**src/rtl/reaction_sequencer_pkg.sv**
```systemverilog
// Shared types for the reaction timer sequencer: FSM states and the 14-bit ms type.
package reaction_pkg;

    localparam int MS_W = 14;

    typedef logic [MS_W-1:0] ms_t;

    typedef enum logic [1:0] {IDLE, DELAY, LAMP, DONE} state_t;

    // Foreperiod in ms for a given LFSR sample; parameters guarantee it fits in MS_W bits.
    function automatic ms_t calc_target(input int base_ms, input int step_ms, input logic [3:0] rnd);
        return ms_t'(base_ms + 32'(rnd) * step_ms);
    endfunction

endpackage

```
**src/rtl/reaction_sequencer_if.sv**
```systemverilog
// Handshake/result bundle between the reaction sequencer and its surroundings.
interface reaction_sequencer_if;
    import reaction_pkg::*;

    logic start;
    logic btn;
    logic [3:0] rnd;
    logic lamp;
    logic busy;
    ms_t  time_ms;
    logic valid;
    logic false_start;
    logic timeout;

    modport master (
        output start, btn, rnd,
        input  lamp, busy, time_ms, valid, false_start, timeout
    );

    modport slave (
        input  start, btn, rnd,
        output lamp, busy, time_ms, valid, false_start, timeout
    );
endinterface

```
**src/rtl/reaction_sequencer_ms_prescaler.sv**
```systemverilog
// Divides clk down to a one-cycle ms_tick; the count restarts from zero whenever clear is high.
module ms_prescaler #(
    parameter int TICKS_PER_MS = 50000
) (
    input  logic clk,
    input  logic reset_n,
    input  logic clear,
    input  logic en,
    output logic ms_tick
);
    localparam int PRE_W = (TICKS_PER_MS > 2) ? $clog2(TICKS_PER_MS) : 1;
    localparam logic [PRE_W-1:0] PRE_LAST = PRE_W'(TICKS_PER_MS - 1);

    logic [PRE_W-1:0] pre_reg;

    // Tick is taken from the registered count so ms_cnt advances on the same edge pre wraps.
    assign ms_tick = en && !clear && (pre_reg == PRE_LAST);

    always_ff @(posedge clk or negedge reset_n) begin
        if (!reset_n) begin
            pre_reg <= '0;
        end else if (clear) begin
            pre_reg <= '0;
        end else if (en) begin
            pre_reg <= ms_tick ? '0 : pre_reg + 1'b1;
        end
    end
endmodule

```
**src/rtl/reaction_sequencer.sv**
```systemverilog
// Reaction timer sequencer: random foreperiod, lamp, reaction measurement, false start / timeout.
module reaction_sequencer
    import reaction_pkg::*;
#(
    parameter int TICKS_PER_MS = 50000,
    parameter int BASE_MS      = 1000,
    parameter int STEP_MS      = 250,
    parameter int MAX_MS       = 9999
) (
    input  logic clk,
    input  logic reset_n,
    reaction_sequencer_if.slave bus
);
    localparam ms_t MAX_T = ms_t'(MAX_MS);

    state_t state_reg;
    ms_t    ms_cnt_reg;
    ms_t    target_reg;
    ms_t    time_ms_reg;
    logic   lamp_reg;
    logic   busy_reg;
    logic   valid_reg;
    logic   false_start_reg;
    logic   timeout_reg;

    logic go_delay;
    logic go_lamp;
    logic clear;
    logic en;
    logic ms_tick;

    assign go_delay = bus.start && (state_reg == IDLE || state_reg == DONE);
    assign go_lamp  = (state_reg == DELAY) && !bus.btn && (ms_cnt_reg == target_reg);
    assign clear    = go_delay || go_lamp;
    assign en       = (state_reg == DELAY) || (state_reg == LAMP);

    ms_prescaler #(.TICKS_PER_MS(TICKS_PER_MS)) u_prescaler (
        .clk     (clk),
        .reset_n (reset_n),
        .clear   (clear),
        .en      (en),
        .ms_tick (ms_tick)
    );

    always_ff @(posedge clk or negedge reset_n) begin
        if (!reset_n) begin
            state_reg       <= IDLE;
            ms_cnt_reg      <= '0;
            target_reg      <= '0;
            time_ms_reg     <= '0;
            lamp_reg        <= 1'b0;
            busy_reg        <= 1'b0;
            valid_reg       <= 1'b0;
            false_start_reg <= 1'b0;
            timeout_reg     <= 1'b0;
        end else begin
            if (clear) begin
                ms_cnt_reg <= '0;
            end else if (ms_tick) begin
                ms_cnt_reg <= ms_cnt_reg + 1'b1;
            end

            case (state_reg)
                IDLE, DONE: begin
                    if (bus.start) begin
                        state_reg       <= DELAY;
                        target_reg      <= calc_target(BASE_MS, STEP_MS, bus.rnd);
                        busy_reg        <= 1'b1;
                        lamp_reg        <= 1'b0;
                        time_ms_reg     <= '0;
                        valid_reg       <= 1'b0;
                        false_start_reg <= 1'b0;
                        timeout_reg     <= 1'b0;
                    end
                end
                DELAY: begin
                    if (bus.btn) begin
                        state_reg       <= DONE;
                        busy_reg        <= 1'b0;
                        false_start_reg <= 1'b1;
                        time_ms_reg     <= '0;
                    end else if (ms_cnt_reg == target_reg) begin
                        state_reg <= LAMP;
                        lamp_reg  <= 1'b1;
                    end
                end
                LAMP: begin
                    // A press coinciding with the MAX_MS count still wins over the timeout.
                    if (bus.btn) begin
                        state_reg   <= DONE;
                        lamp_reg    <= 1'b0;
                        busy_reg    <= 1'b0;
                        valid_reg   <= 1'b1;
                        time_ms_reg <= ms_cnt_reg;
                    end else if (ms_cnt_reg == MAX_T) begin
                        state_reg   <= DONE;
                        lamp_reg    <= 1'b0;
                        busy_reg    <= 1'b0;
                        timeout_reg <= 1'b1;
                        time_ms_reg <= MAX_T;
                    end
                end
                default: state_reg <= IDLE;
            endcase
        end
    end

    assign bus.lamp        = lamp_reg;
    assign bus.busy        = busy_reg;
    assign bus.time_ms     = time_ms_reg;
    assign bus.valid       = valid_reg;
    assign bus.false_start = false_start_reg;
    assign bus.timeout     = timeout_reg;
endmodule

```
**src/flat_wrapper.sv**
```systemverilog
// flat-port wrapper written by rule: the top's interface ports become plain ports
module reaction_sequencer_flat import reaction_pkg::*;
#(
    parameter int TICKS_PER_MS = 50000,
    parameter int BASE_MS      = 1000,
    parameter int STEP_MS      = 250,
    parameter int MAX_MS       = 9999
)
  (clk, reset_n, bus_start, bus_btn, bus_rnd, bus_lamp, bus_busy, bus_time_ms, bus_valid, bus_false_start, bus_timeout);
  reaction_sequencer_if bus_i ();
  input  logic clk;
  input  logic reset_n;
  input wire logic [$bits(bus_i.start)-1:0] bus_start;
  input wire logic [$bits(bus_i.btn)-1:0] bus_btn;
  input wire logic [$bits(bus_i.rnd)-1:0] bus_rnd;
  output wire logic [$bits(bus_i.lamp)-1:0] bus_lamp;
  output wire logic [$bits(bus_i.busy)-1:0] bus_busy;
  output wire logic [$bits(bus_i.time_ms)-1:0] bus_time_ms;
  output wire logic [$bits(bus_i.valid)-1:0] bus_valid;
  output wire logic [$bits(bus_i.false_start)-1:0] bus_false_start;
  output wire logic [$bits(bus_i.timeout)-1:0] bus_timeout;
  assign bus_i.start = bus_start;
  assign bus_i.btn = bus_btn;
  assign bus_i.rnd = bus_rnd;
  assign bus_lamp = bus_i.lamp;
  assign bus_busy = bus_i.busy;
  assign bus_time_ms = bus_i.time_ms;
  assign bus_valid = bus_i.valid;
  assign bus_false_start = bus_i.false_start;
  assign bus_timeout = bus_i.timeout;
  reaction_sequencer #(.TICKS_PER_MS(TICKS_PER_MS), .BASE_MS(BASE_MS), .STEP_MS(STEP_MS), .MAX_MS(MAX_MS)) u_core (.clk(clk), .reset_n(reset_n), .bus(bus_i));
endmodule
```
**config.mk**
```make
export PLATFORM = asap7
export DESIGN_NAME = reaction_sequencer_flat
export DESIGN_NICKNAME = d
export VERILOG_FILES = /design/src/rtl/reaction_sequencer_pkg.sv /design/src/rtl/reaction_sequencer_if.sv /design/src/rtl/reaction_sequencer_ms_prescaler.sv /design/src/rtl/reaction_sequencer.sv /design/src/flat_wrapper.sv
export SDC_FILE = /design/constraint.sdc
export NUM_CORES = 1
export LEC_CHECK = 0
export BUFFER_PORTS_ARGS = -buffer_cell BUFx2_ASAP7_75t_R
export CORE_MARGIN = 2
export CORE_UTILIZATION = 58
export CORNER = TC
export CTS_BUF_LIST = BUFx8_ASAP7_75t_R
export CTS_CLUSTER_SIZE = 8
export DETAILED_ROUTE_END_ITERATION = 10
export PLACE_DENSITY = 0.9
export SLEW_MARGIN = 15
export SYNTH_ARGS = -nofsm -noshare
export SYNTH_HDL_FRONTEND = slang
export SYNTH_SLANG_ARGS = --single-unit
```
**constraint.sdc**
```tcl
# times in ps, capacitances in fF
create_clock -name clk -period 420 [get_ports clk]
set_input_delay 21 -clock clk [delete_from_list [all_inputs] [get_ports clk]]
set_output_delay 21 -clock clk [all_outputs]
set_load 10 [all_outputs]
```
Word-level counts from Yosys, hierarchy flattened

Cells that the tools add are included.

Flip-flop bits (word level): 65
Bits of input ports: 8
Output and inout bits: 19
Word-level logic and storage cells: 83

Add/subtract/negate cells: 3
$mul: 1
Eq/ne operators: 15
Muxes and demuxes: 31
Reduce and logical (&&, ||, !) cells: 23

Operators with widths:

| operator                 | number |
|---|---|
| $mux W14                 | 6 |
| $mux W16                 | 3 |
| $pmux W14 S3             | 1 |
| $add A16 B1 Y16 const B  | 1 |
| $eq A16 B16 Y1 const B   | 1 |
| $add A14 B1 Y14 const B  | 1 |
| $eq A14 B14 Y1           | 1 |
| $eq A14 B14 Y1 const B   | 1 |
| $ne A2 B2 Y1 const B     | 7 |
| $add A10 B12 Y13 const A | 1 |
| $reduce_and A3 Y1        | 4 |
| $mul A4 B7 Y11 const B   | 1 |
| $mux W1                  | 10 |
| $mux W2                  | 5 |
| $reduce_and A4 Y1        | 2 |
| $reduce_bool A2 Y1       | 4 |
| $ne A3 B3 Y1 const B     | 2 |
| $pmux W1 S2              | 3 |
| $pmux W1 S3              | 2 |
| $pmux W2 S3              | 1 |
| $logic_and A1 B1 Y1      | 5 |
| $eq A2 B2 Y1 const B     | 2 |
| $logic_or A1 B1 Y1       | 3 |
| $eq A2 B1 Y1 const B     | 1 |
| 4 further kinds          | 5 |

Logic depth before layout (Yosys ltp)

Gate-level depths: netlist of the first run.

Depth after elaboration: 10
Depth in mapped cells: 8
Mapped depth without buffers: 5

Cells and area by module

A second synthesis of the first run with hierarchy kept.

Cells, all modules: 321
Area total of the unflattened synthesis: 49.878 um^2

By module, submodules not included:

| module             | times used | cells each | area an instance (um^2) | sequential area each (um^2) |
|---|---|---|---|---|
| reaction_sequencer | 1          | 238        | 37.004                  | 17.817 |
| ms_prescaler       | 1          | 83         | 12.874                  | 6.065 |

Worst setup path before layout of the first run

No wires, ideal clock.

Kind: reg-to-reg
Start point: register u_core.ms_cnt_reg[2]
End point: register u_core.ms_cnt_reg[12]
Library setup time: 28.1 ps
Arrival: 296.0 ps
Data required time: 391.9 ps
Path slack: 95.9 ps
Cell stages (with the launch flop): 7
Buffers on the path: 1
Period minus slack after synthesis: 324.1 ps
Path through: DFFASRHQNx1 > OR4x2 > OR5x1 > OR4x1 > BUFx6f > OR3x1 > AOI211x1

Longest elaborated chain between the ends: 7
Elaborated cells between the ends (all ways): 10
Those cells by class: add/sub (1); eq/ne (1); mux (2); reduce/logical (6)

Ends and longest elaborated chain:

| element                                                                 | RTL line                 | source |
|---|---|---|
| start, declared                                                         | reaction_sequencer.sv:17 | `ms_t ms_cnt_reg;` |
| start signal, assigned                                                  | reaction_sequencer.sv:60 | `ms_cnt_reg <= ms_cnt_reg + 1'b1;` |
| parallel branches: the longest is 7 deep, another holds $add A14 B1 Y14 | -                        |  |

Several ways; the timed one is not identified. The select of a mux whose other input is x is not followed.
A chain may end at the register's enable or synchronous reset.

Worst setup path in the final report of the first run

Start point: register u_core.state_reg[1]
End point: register u_core.ms_cnt_reg[1]

Longest elaborated chain between the ends: 8
Elaborated cells between the ends (all ways): 15
Those cells by class: eq/ne (3); mux (1); reduce/logical (11)

Ends and longest elaborated chain:

| element                                                          | RTL line                                           | source |
|---|---|---|
| start, declared                                                  | reaction_sequencer.sv:16                           | `state_t state_reg;` |
| start signal, assigned                                           | reaction_sequencer.sv:47                           | `state_reg <= IDLE;` |
| start signal, assigned                                           | reaction_sequencer.sv:66                           | `state_reg <= DELAY;` |
| start signal, assigned                                           | reaction_sequencer.sv:78                           | `state_reg <= DONE;` |
| $eq A2 B2 Y1 (tied with other cells)                             | reaction_sequencer.sv:32                           | `assign go_delay = bus.start && (state_reg == IDLE \|\| state_reg == DONE);` |
| $logic_or A1 B1 Y1 / $logic_and A1 B1 Y1 (equally long branches) | reaction_sequencer.sv:32, reaction_sequencer.sv:33 |  |
| $logic_and A1 B1 Y1 (on tied branches)                           | reaction_sequencer.sv:32, reaction_sequencer.sv:33 |  |
| $logic_or A1 B1 Y1                                               | reaction_sequencer.sv:34                           | `assign clear = go_delay \|\| go_lamp;` |
| $logic_not A1 Y1                                                 | reaction_sequencer_ms_prescaler.sv:17              | `assign ms_tick = en && !clear && (pre_reg == PRE_LAST);` |
| $logic_and A1 B1 Y1 (2 in series)                                | reaction_sequencer_ms_prescaler.sv:17              |  |
| $reduce_bool A2 Y1 (no line)                                     | -                                                  |  |

Parallel ways exist; a longest one is shown, timed or not.

==> reports/metrics.csv, run 1 <==
metric,value,unit
Slew @ Worst Pin,177,ps
Max Slew Vio Count,0,
num ports,27,
Int Pwr,0.274,mW
clock-pin slew on the worst setup and hold paths,16,ps
sequential power share,0.375,
Multi-input gate area,27.0,sq um
Psw,0.158,mW
fin area,61.9,sq um
clock buffer depth,2,
CTS sink count,63,
Die H,13.7,um
worst skew pair latency,54,ps
Die X,13.7,um
"most used cell, CP",OR4x1,
P_leak,42.6,nW
GR Overflow Total,0,
Site Rows,35,
GPL Wtd Cong,0.585,
CP Capture Type,flop,
PwrDens,6990,nW/um^2
"Seq/Total Area, Yosys",0.438,
Post-Route Skew,4.02,ps
DRT Pass-1 Iters,5,
final hold violations,0,
CP peak stage delay,85,ps
number of flip-flops in the largest register,16,
Min Hold Slack,1.10,ps
Final TNS setup,0,ps
synth warn,1,
DRT iter0 DRCs,110,
Synth Cell Area,54.6,sq um
Die Area,188,sq um
share of layout cells above drive strength 1,0.299,
ant diodes,0,
worst-path fanout max,13,
Clk pwr share,0.359,
Fillers,439,
Cell variety after synth,35,
syn_area_per_cell,0.146,sq um
vias in the first global route,3377,
slew margin rel.,0.448,
Seq. cell area,23.9,sq um
CP top delay family,simple AND/OR/NAND/NOR gates,
CTS tree,built,
dpl hpwl,779,um
biggest area consumer among synthesized cells,DFFASRHQNx1,
crit share post-route,0.893,
CP cell instances,"XNOR2x2, OR4x1, OR4x1, BUFx3, OAI21x1, OA211x2",
port bufs,26,
Max Cap Violations,0,
Tot GR Track Use,0.0658,
Comb pwr share,0.266,
H-tree depth,3,
Seq cells post-synth,63,
Max VDD drop,3.29,mV
top cell type's share of synthesized area,0.438,
crit path DAT,411,ps
clk root buf,BUFx8,
Synth area leaders,"DFFASRHQNx1 (44%), XNOR2x2 (5.6%), NAND2x1 (4.3%)",
Finished Core Util,0.681,
Setup crit start kind,flop,
Final nets,464,
Total Power,0.432,mW
DRC Markers,0,
largest net degree at the start of global routing,40,
Vias/cell,6.96,
Avg WL per Cell,1.95,um
CTS buffer count,9,
crit path kind,flop to flop,
Core ar.,90.8,sq um
RSZ-0062 raised after global routing,no,
DP Area,59.6,sq um
# setup viols final,0,
CP bufs+invs,1,
first-pass GRT wire length,1650,um
Sw Ratio,0.366,
FMAX,2670,MHz
crit path time final,375,ps
Area growth syn-to-layout,13.3,%
status,"complete, no violations",
Vias,3698,
Worst Hold Class,primary input to flop,
post-route ant nets,0,
post-CTS setup buffers,0,
DRT Wirelength,1030,um
Critical Path RT,456,ps
Starting Density,0.601,
"Slowest-stage cell, CP",DFFASRHQNx1,
cells after synthesis,375,
## worst min-delay path, delay by kind of cell
| kind | cells | cell delay (ps) |
|---|---|---|
| and+or+nand+nor | 1 | 16 |
| buffers and inverters | 1 | 21 |
| AOI/OAI and AO/OA | 1 | 10 |
## cell usage in the layout (no fill, tap or decap), types with 9 or more instances in the layout
| master | Yosys | layout |
|---|---|---|
| BUFx8 | 0 | 9 |
| AND4x1 | 9 | 9 |
| DFFASRHQNx1 | 63 | 63 |
| XOR2x2 | 14 | 14 |
| TIEHIx1 | 1 | 63 |
| AOI21x1 | 11 | 11 |
| OR3x1 | 25 | 25 |
| OA211x2 | 14 | 14 |
| INVx1 | 36 | 36 |
| NAND2x1 | 27 | 27 |
| BUFx2 | 18 | 27 |
| AND3x1 | 18 | 18 |
| AND2x2 | 21 | 21 |
| OA21x2 | 9 | 9 |
| OR4x1 | 13 | 13 |
| AO21x1 | 18 | 18 |
| OAI21x1 | 15 | 15 |
| XNOR2x2 | 19 | 19 |
## stage by stage
stage	setup slack, ps	cells
floorplan	95.9	437
global placement	55.5	514
detailed placement	49.1	514
CTS	47.2	531
global route	36.0	531
finish	45.0	531
## cells by family (layout without fill, tap and decap cells)
logic type	Yosys count	count (layout)	synth area share
simple gates	139	139	0.237
flops	63	63	0.438
compound gates	78	78	0.160
xor+xnor	33	33	0.0970
other cells	1	63	0.000801
buf+inv	61	85	0.0678
## final timing paths
check	startpoint	endpoint	slack, ps	cells past startpoint
worst max register to register	u_core.state_reg[1]	u_core.ms_cnt_reg[1]	45	6
worst min register to register	u_core.bus.valid	u_core.bus.valid	57	1
max in group asynchronous	reset_n	u_core.u_prescaler.pre_reg[9]	291	3
worst min-delay path	bus_rnd[3]	u_core.target_reg[11]	1	3
min in group asynchronous	reset_n	u_core.ms_cnt_reg[8]	11	2
worst max-delay path	u_core.state_reg[1]	u_core.ms_cnt_reg[1]	45	6
## area by class of cell
type / instances / area share
inverter: 36 / 0.0255
multi-input combinational: 250 / 0.436
clock inverter: 7 / 0.00943
clock buffer: 9 / 0.0255
tap: 70 / 0.0330
sequential: 63 / 0.386
timing repair buffer: 33 / 0.0403
tie: 63 / 0.0445
## cells in the mapped netlist
cell         number
NOR3x1            1
BUFx4f            1
TIEHIx1           1
OR2x2             7
AND4x1            9
AOI21x1          11
OR3x2             1
AO22x1            1
AND3x2            1
AO32x1            2
OR4x2             2
OR2x4             1
AOI211x1          1
XOR2x2           14
OA21x2            9
NAND2x1          27
AND3x1           18
OA211x2          14
DFFASRHQNx1      63
OR5x1             6
OAI22x1           6
BUFx3             3
OR3x1            25
INVx1            36
BUFx6f            3
AND2x2           21
AOI22x1           1
OAI21x1          15
XNOR2x2          19
NAND3x1           1
AND5x1            1
BUFx2            18
AO21x1           18
OR4x1            13
NOR2x1            5
## routing by layer
layer,up-vias,routed length (um),track usage
M7,-,0,0
M6,0,0,0
M5,2,22,0.0181
M4,32,116,0.0169
M3,263,541,0.138
M2,2015,354,0.145
M1,1386,-,-
## power by group through the flow
stage / Sequential [mW] / Clock, mW / Combinational, mW
after floorplan: 0.161 / 0 / 0.100
after global placement: 0.164 / 0 / 0.112
after detailed placement: 0.165 / 0 / 0.114
after CTS: 0.162 / 0.155 / 0.115
after global routing: 0.164 / 0.162 / 0.120
final: 0.162 / 0.155 / 0.115
## repair_timing
action / in CTS / in global routing
hold buffers: 1 / 0
gates resized for setup: 0 / 0
endpoints found under the hold margin: 1 / 0
Note: power is estimated with default switching activity, not from simulation.
==> inputs of run 2 (changes only) <==
- CORE_ASPECT_RATIO: not set -> 1.5
- CTS_CLUSTER_SIZE: 8 -> not set
==> run 2 against run 1 <==
Utilization is 0.89 points higher. Sequential power about the same. Sequential cell count did not move. Non-clock buffer count rose by 1. Clock power is 10% higher. Largest cell class unchanged.
==> reports/metrics.csv, run 2 (synthesis results as in run 1) <==
metric,value,unit
most frequent cells in the layout,"DFFASRHQNx1 (63), TIEHIx1 (63), INVx1 (37)",
clock buffer depth,2,
"Slowest-stage cell, CP",DFFASRHQNx1,
Total Power,0.448,mW
Area growth syn-to-layout,14.9,%
DRT iter0 DRCs,76,
CP peak stage delay,80,ps
CP cell instances,"XNOR2x2, OR4x1, OR4x1, BUFx3, OAI21x1, OA211x2",
share of layout cells above drive strength 1,0.299,
worst skew pair latency,52,ps
RSZ-0062 raised after global routing,no,
slew margin rel.,0.458,
Vias/cell,6.85,
final hold violations,0,
largest net degree at the start of global routing,37,
first-pass GRT wire length,1640,um
Die X,11.9,um
M2 WL,327,um
clock-pin slew on the worst setup and hold paths,15,ps
Setup crit start kind,flop,
Starting Density,0.600,
fin cells,548,
Finished Core Util,0.690,
DP Area,60.2,sq um
crit path time final,357,ps
"most used cell, CP",OR4x1,
crit path DAT,390,ps
CTS buffer count,9,
Vias,3753,
CTS sink count,63,
DRT Wirelength,1010,um
port bufs,26,
ant diodes,0,
CTS tree,built,
Core ar.,90.9,sq um
fin area,62.7,sq um
num ports,27,
GR Overflow Total,0,
DRC Markers,0,
worst-path fanout max,10,
GPL Wtd Cong,0.567,
P_leak,43.2,nW
Slew @ Worst Pin,173,ps
Max Slew Vio Count,0,
crit share post-route,0.850,
Final TNS setup,0,ps
Tot GR Track Use,0.0674,
Post-Route Skew,2.89,ps
fin worst setup slack,62.9,ps
Reg2Reg Setup Slack,63,ps
Die Area,189,sq um
Avg WL per Cell,1.84,um
H-tree depth,3,
PwrDens,7150,nW/um^2
# setup viols final,0,
vias in the first global route,3361,
status,"complete, no violations",
Worst Hold Class,primary input to async pin,
Critical Path RT,453,ps
Final nets,465,
Inst Count DP,531,
CP Capture Type,flop,
wire length on M4,93,um
dpl hpwl,787,um
Max VDD drop,3.12,mV
Min Hold Slack,2.12,ps
clk root buf,BUFx8,
crit path kind,flop to flop,
Die H,15.9,um
Max Cap Violations,0,
FMAX,2800,MHz
DRT Pass-1 Iters,4,
post-route ant nets,0,
post-CTS setup buffers,0,
M3 wire len,564,um
Site Rows,43,
number of flip-flops in the largest register,16,
pre-CTS setup slack,65.1,ps
## run 2: cell types whose count changed in the layout (fill, tap and decap cells not counted), sizes merged
cell and delta:
BUF +5, INV -4
## run 2: critical path: cells and delay by family (launching register included)
family | cells | cell delay (ps)
and+or+nand+nor | 2 | 114
DFF | 1 | 80
xor gates and xnor gates | 1 | 57
AOI/OAI and AO/OA | 2 | 43
buffers and inverters | 1 | 43
## run 2: timing repair
item / 4_1_cts / 5_1_grt
gates resized for setup: 0 / 0
endpoints found under the hold margin: 27 / 0
hold buffers: 1 / 0
## run 2: power breakdown
group,internal [mW],switching [mW],total [mW]
Sequential,0.143,0.0188,0.162
Combinational,0.0512,0.0646,0.116
Clock,0.106,0.0644,0.171
Total,0.300,0.148,0.448
## run 2: final cells by class
type,instances,area [sq um]
inverters,36,1.57
repair buffers,34,2.58
multi-input cells,250,27.0
clock inverters,3,0.190
clock buffers,13,2.27
tie cells,63,2.76
well taps,86,2.51
flip-flops and latches,63,23.9
fillers,434,28.2
## run 2: path summary, 6_finish.rpt
path                                             from               endpoint  cells after the start
worst max-delay path              u_core.state_reg[0]   u_core.ms_cnt_reg[7]                      6
worst min-delay path                          reset_n        u_core.bus.busy                      2
worst max register to register    u_core.state_reg[0]   u_core.ms_cnt_reg[7]                      6
worst min register to register  u_core.bus.time_ms[3]  u_core.bus.time_ms[3]                      1
max in group asynchronous                     reset_n   u_core.ms_cnt_reg[7]                      3
min in group clk                           bus_rnd[3]  u_core.target_reg[11]                      3
## run 2: layer usage
layer,up-vias,share of wire,GRT usage
M1,1388,-,-
M2,2105,0.32,0.134
M3,236,0.56,0.153
M4,24,0.092,0.0183
M5,0,0.026,0.0188
M6,0,0,0
M7,-,0,0
==> inputs of run 3 (changes only) <==
- GPL_ROUTABILITY_DRIVEN: not set -> 0
- HOLD_SLACK_MARGIN: not set -> 12.0
- clock period: 420 -> 390 ps (I/O delays scaled with it)
==> run 3 against run 2 <==
Design area grew 1.2%. Sequential power up 7%. Global-route usage rose by 0.36 points. Register-to-register slack lost 26 ps. First-iteration DRC count up 25%. Critical path type unchanged.
==> reports/metrics.csv, run 3 (synthesis results as in run 1) <==
metric,value,unit
status,"complete, no violations",
H-tree depth,3,
CP top delay family,simple AND/OR/NAND/NOR gates,
worst-path fanout max,8,
Die X,11.9,um
GR Overflow Total,0,
clk root buf,BUFx8,
Min Hold Slack,8.07,ps
dpl hpwl,811,um
number of gates resized after cts,0,
FMAX,2830,MHz
Vias,3858,
Slew @ Worst Pin,247,ps
CTS buffer count,9,
Worst Hold Class,primary input to async pin,
Avg WL per Cell,1.91,um
M2 GRT Util,0.134,
ant diodes,0,
Post-Route Skew,3.05,ps
worst skew pair latency,53,ps
Final nets,477,
crit path time final,353,ps
WP depth,5,
number of flip-flops in the largest register,16,
crit path kind,flop to flop,
crit share post-route,0.905,
slew margin rel.,0.227,
Max Slew Vio Count,0,
DRT Pass-1 Iters,4,
DRC Markers,0,
Vias/cell,6.89,
Core ar.,90.9,sq um
Site Rows,43,
M4 global-route usage,0.0168,
CTS sink count,63,
largest net degree at the start of global routing,55,
grt peak-use layer,M3,
"Slowest-stage cell, CP",DFFASRHQNx1,
CP bufs+invs,0,
port bufs,26,
Sw Ratio,0.353,
DRT iter0 DRCs,95,
CTS tree,built,
RSZ-0062 raised after global routing,no,
share of layout cells above drive strength 1,0.319,
Die H,15.9,um
Final TNS setup,0,ps
Worst Reg-to-Reg Cells,5,
DRT Wirelength,1070,um
P_leak,44.6,nW
post-route ant nets,0,
Clk pwr share,0.353,
# setup viols final,0,
first-pass GRT wire length,1710,um
crit path DAT,388,ps
CP cell instances,"OR4x2, OR5x1, OR4x1, XOR2x2, AND2x2",
most frequent cells in the layout,"DFFASRHQNx1 (63), TIEHIx1 (63), INVx1 (36)",
Comb pwr share,0.277,
Max VDD drop,3.17,mV
num ports,27,
Critical Path RT,425,ps
Psw,0.166,mW
sequential power share,0.370,
final hold violations,0,
Setup crit start kind,flop,
vias in the first global route,3609,
clock-pin slew on the worst setup and hold paths,15,ps
Area growth syn-to-layout,16.3,%
Max Cap Violations,0,
clock buffer depth,2,
Starting Density,0.600,
GR Layer Usage M3,0.161,
CP peak stage delay,86,ps
PwrDens,7380,nW/um^2
Int Pwr,0.303,mW
Tot GR Track Use,0.0710,
Die Area,189,sq um
CP Capture Type,flop,
[run 3: path summary, 6_finish.rpt]
kind                                       from  slack, ps                      to
min in group clk                      bus_start         18  u_core.bus.false_start
max reg2reg                u_core.ms_cnt_reg[3]         37    u_core.ms_cnt_reg[9]
max in group asynchronous               reset_n        275    u_core.ms_cnt_reg[1]
max                        u_core.ms_cnt_reg[3]         37    u_core.ms_cnt_reg[9]
min reg2reg                    u_core.bus.valid         56        u_core.bus.valid
min                                     reset_n          8  u_core.bus.time_ms[13]
[run 3: stage by stage]
| stage | utilization | power [mW] | setup slack, ps | area [sq um] | cells |
|---|---|---|---|---|---|
| 2_1_floorplan | - | 0.282 | 65.9 | 57.3 | 437 |
| 3_3_place_gp | 0.670 | 0.302 | 47.4 | 60.9 | 539 |
| 3_5_place_dp | 0.670 | 0.304 | 40.6 | 60.9 | 539 |
| 4_1_cts | 0.698 | 0.469 | 40.8 | 63.5 | 560 |
| 5_1_grt | 0.698 | 0.482 | 32.0 | 63.5 | 560 |
| 6_report | 0.698 | 0.469 | 37.1 | 63.5 | 560 |
[run 3: what timing repair did]
item | CTS | global route
endpoints found under the hold margin | 5 | 0
setup buffers | 0 | 0
hold buffers | 5 | 0
[run 3: cell type report]
cell class,instances,area (sq um)
Timing Repair Buffer,46,3.63
Fill cell,434,27.4
Clock buffer,10,1.75
Tap cell,86,2.51
Inverter,36,1.57
Clock inverter,6,0.423
Multi-Input combinational cell,250,27.0
Sequential cell,63,23.9
Tie cell,63,2.76
[run 3: metal layers]
| layer | routed length [um] | part of all wire |
|---|---|---|
| M7 | 0 | 0 |
| M6 | 0 | 0 |
| M5 | 51 | 0.048 |
| M4 | 103 | 0.096 |
| M3 | 590 | 0.55 |
| M2 | 322 | 0.30 |
[run 3: power groups by stage]
stage,clock [mW],sequential [mW],combinational (mW)
3_5_place_dp,0,0.176,0.128
6_report,0.165,0.173,0.130
2_1_floorplan,0,0.174,0.108
4_1_cts,0.166,0.173,0.129
5_1_grt,0.172,0.175,0.135
3_3_place_gp,0,0.175,0.126
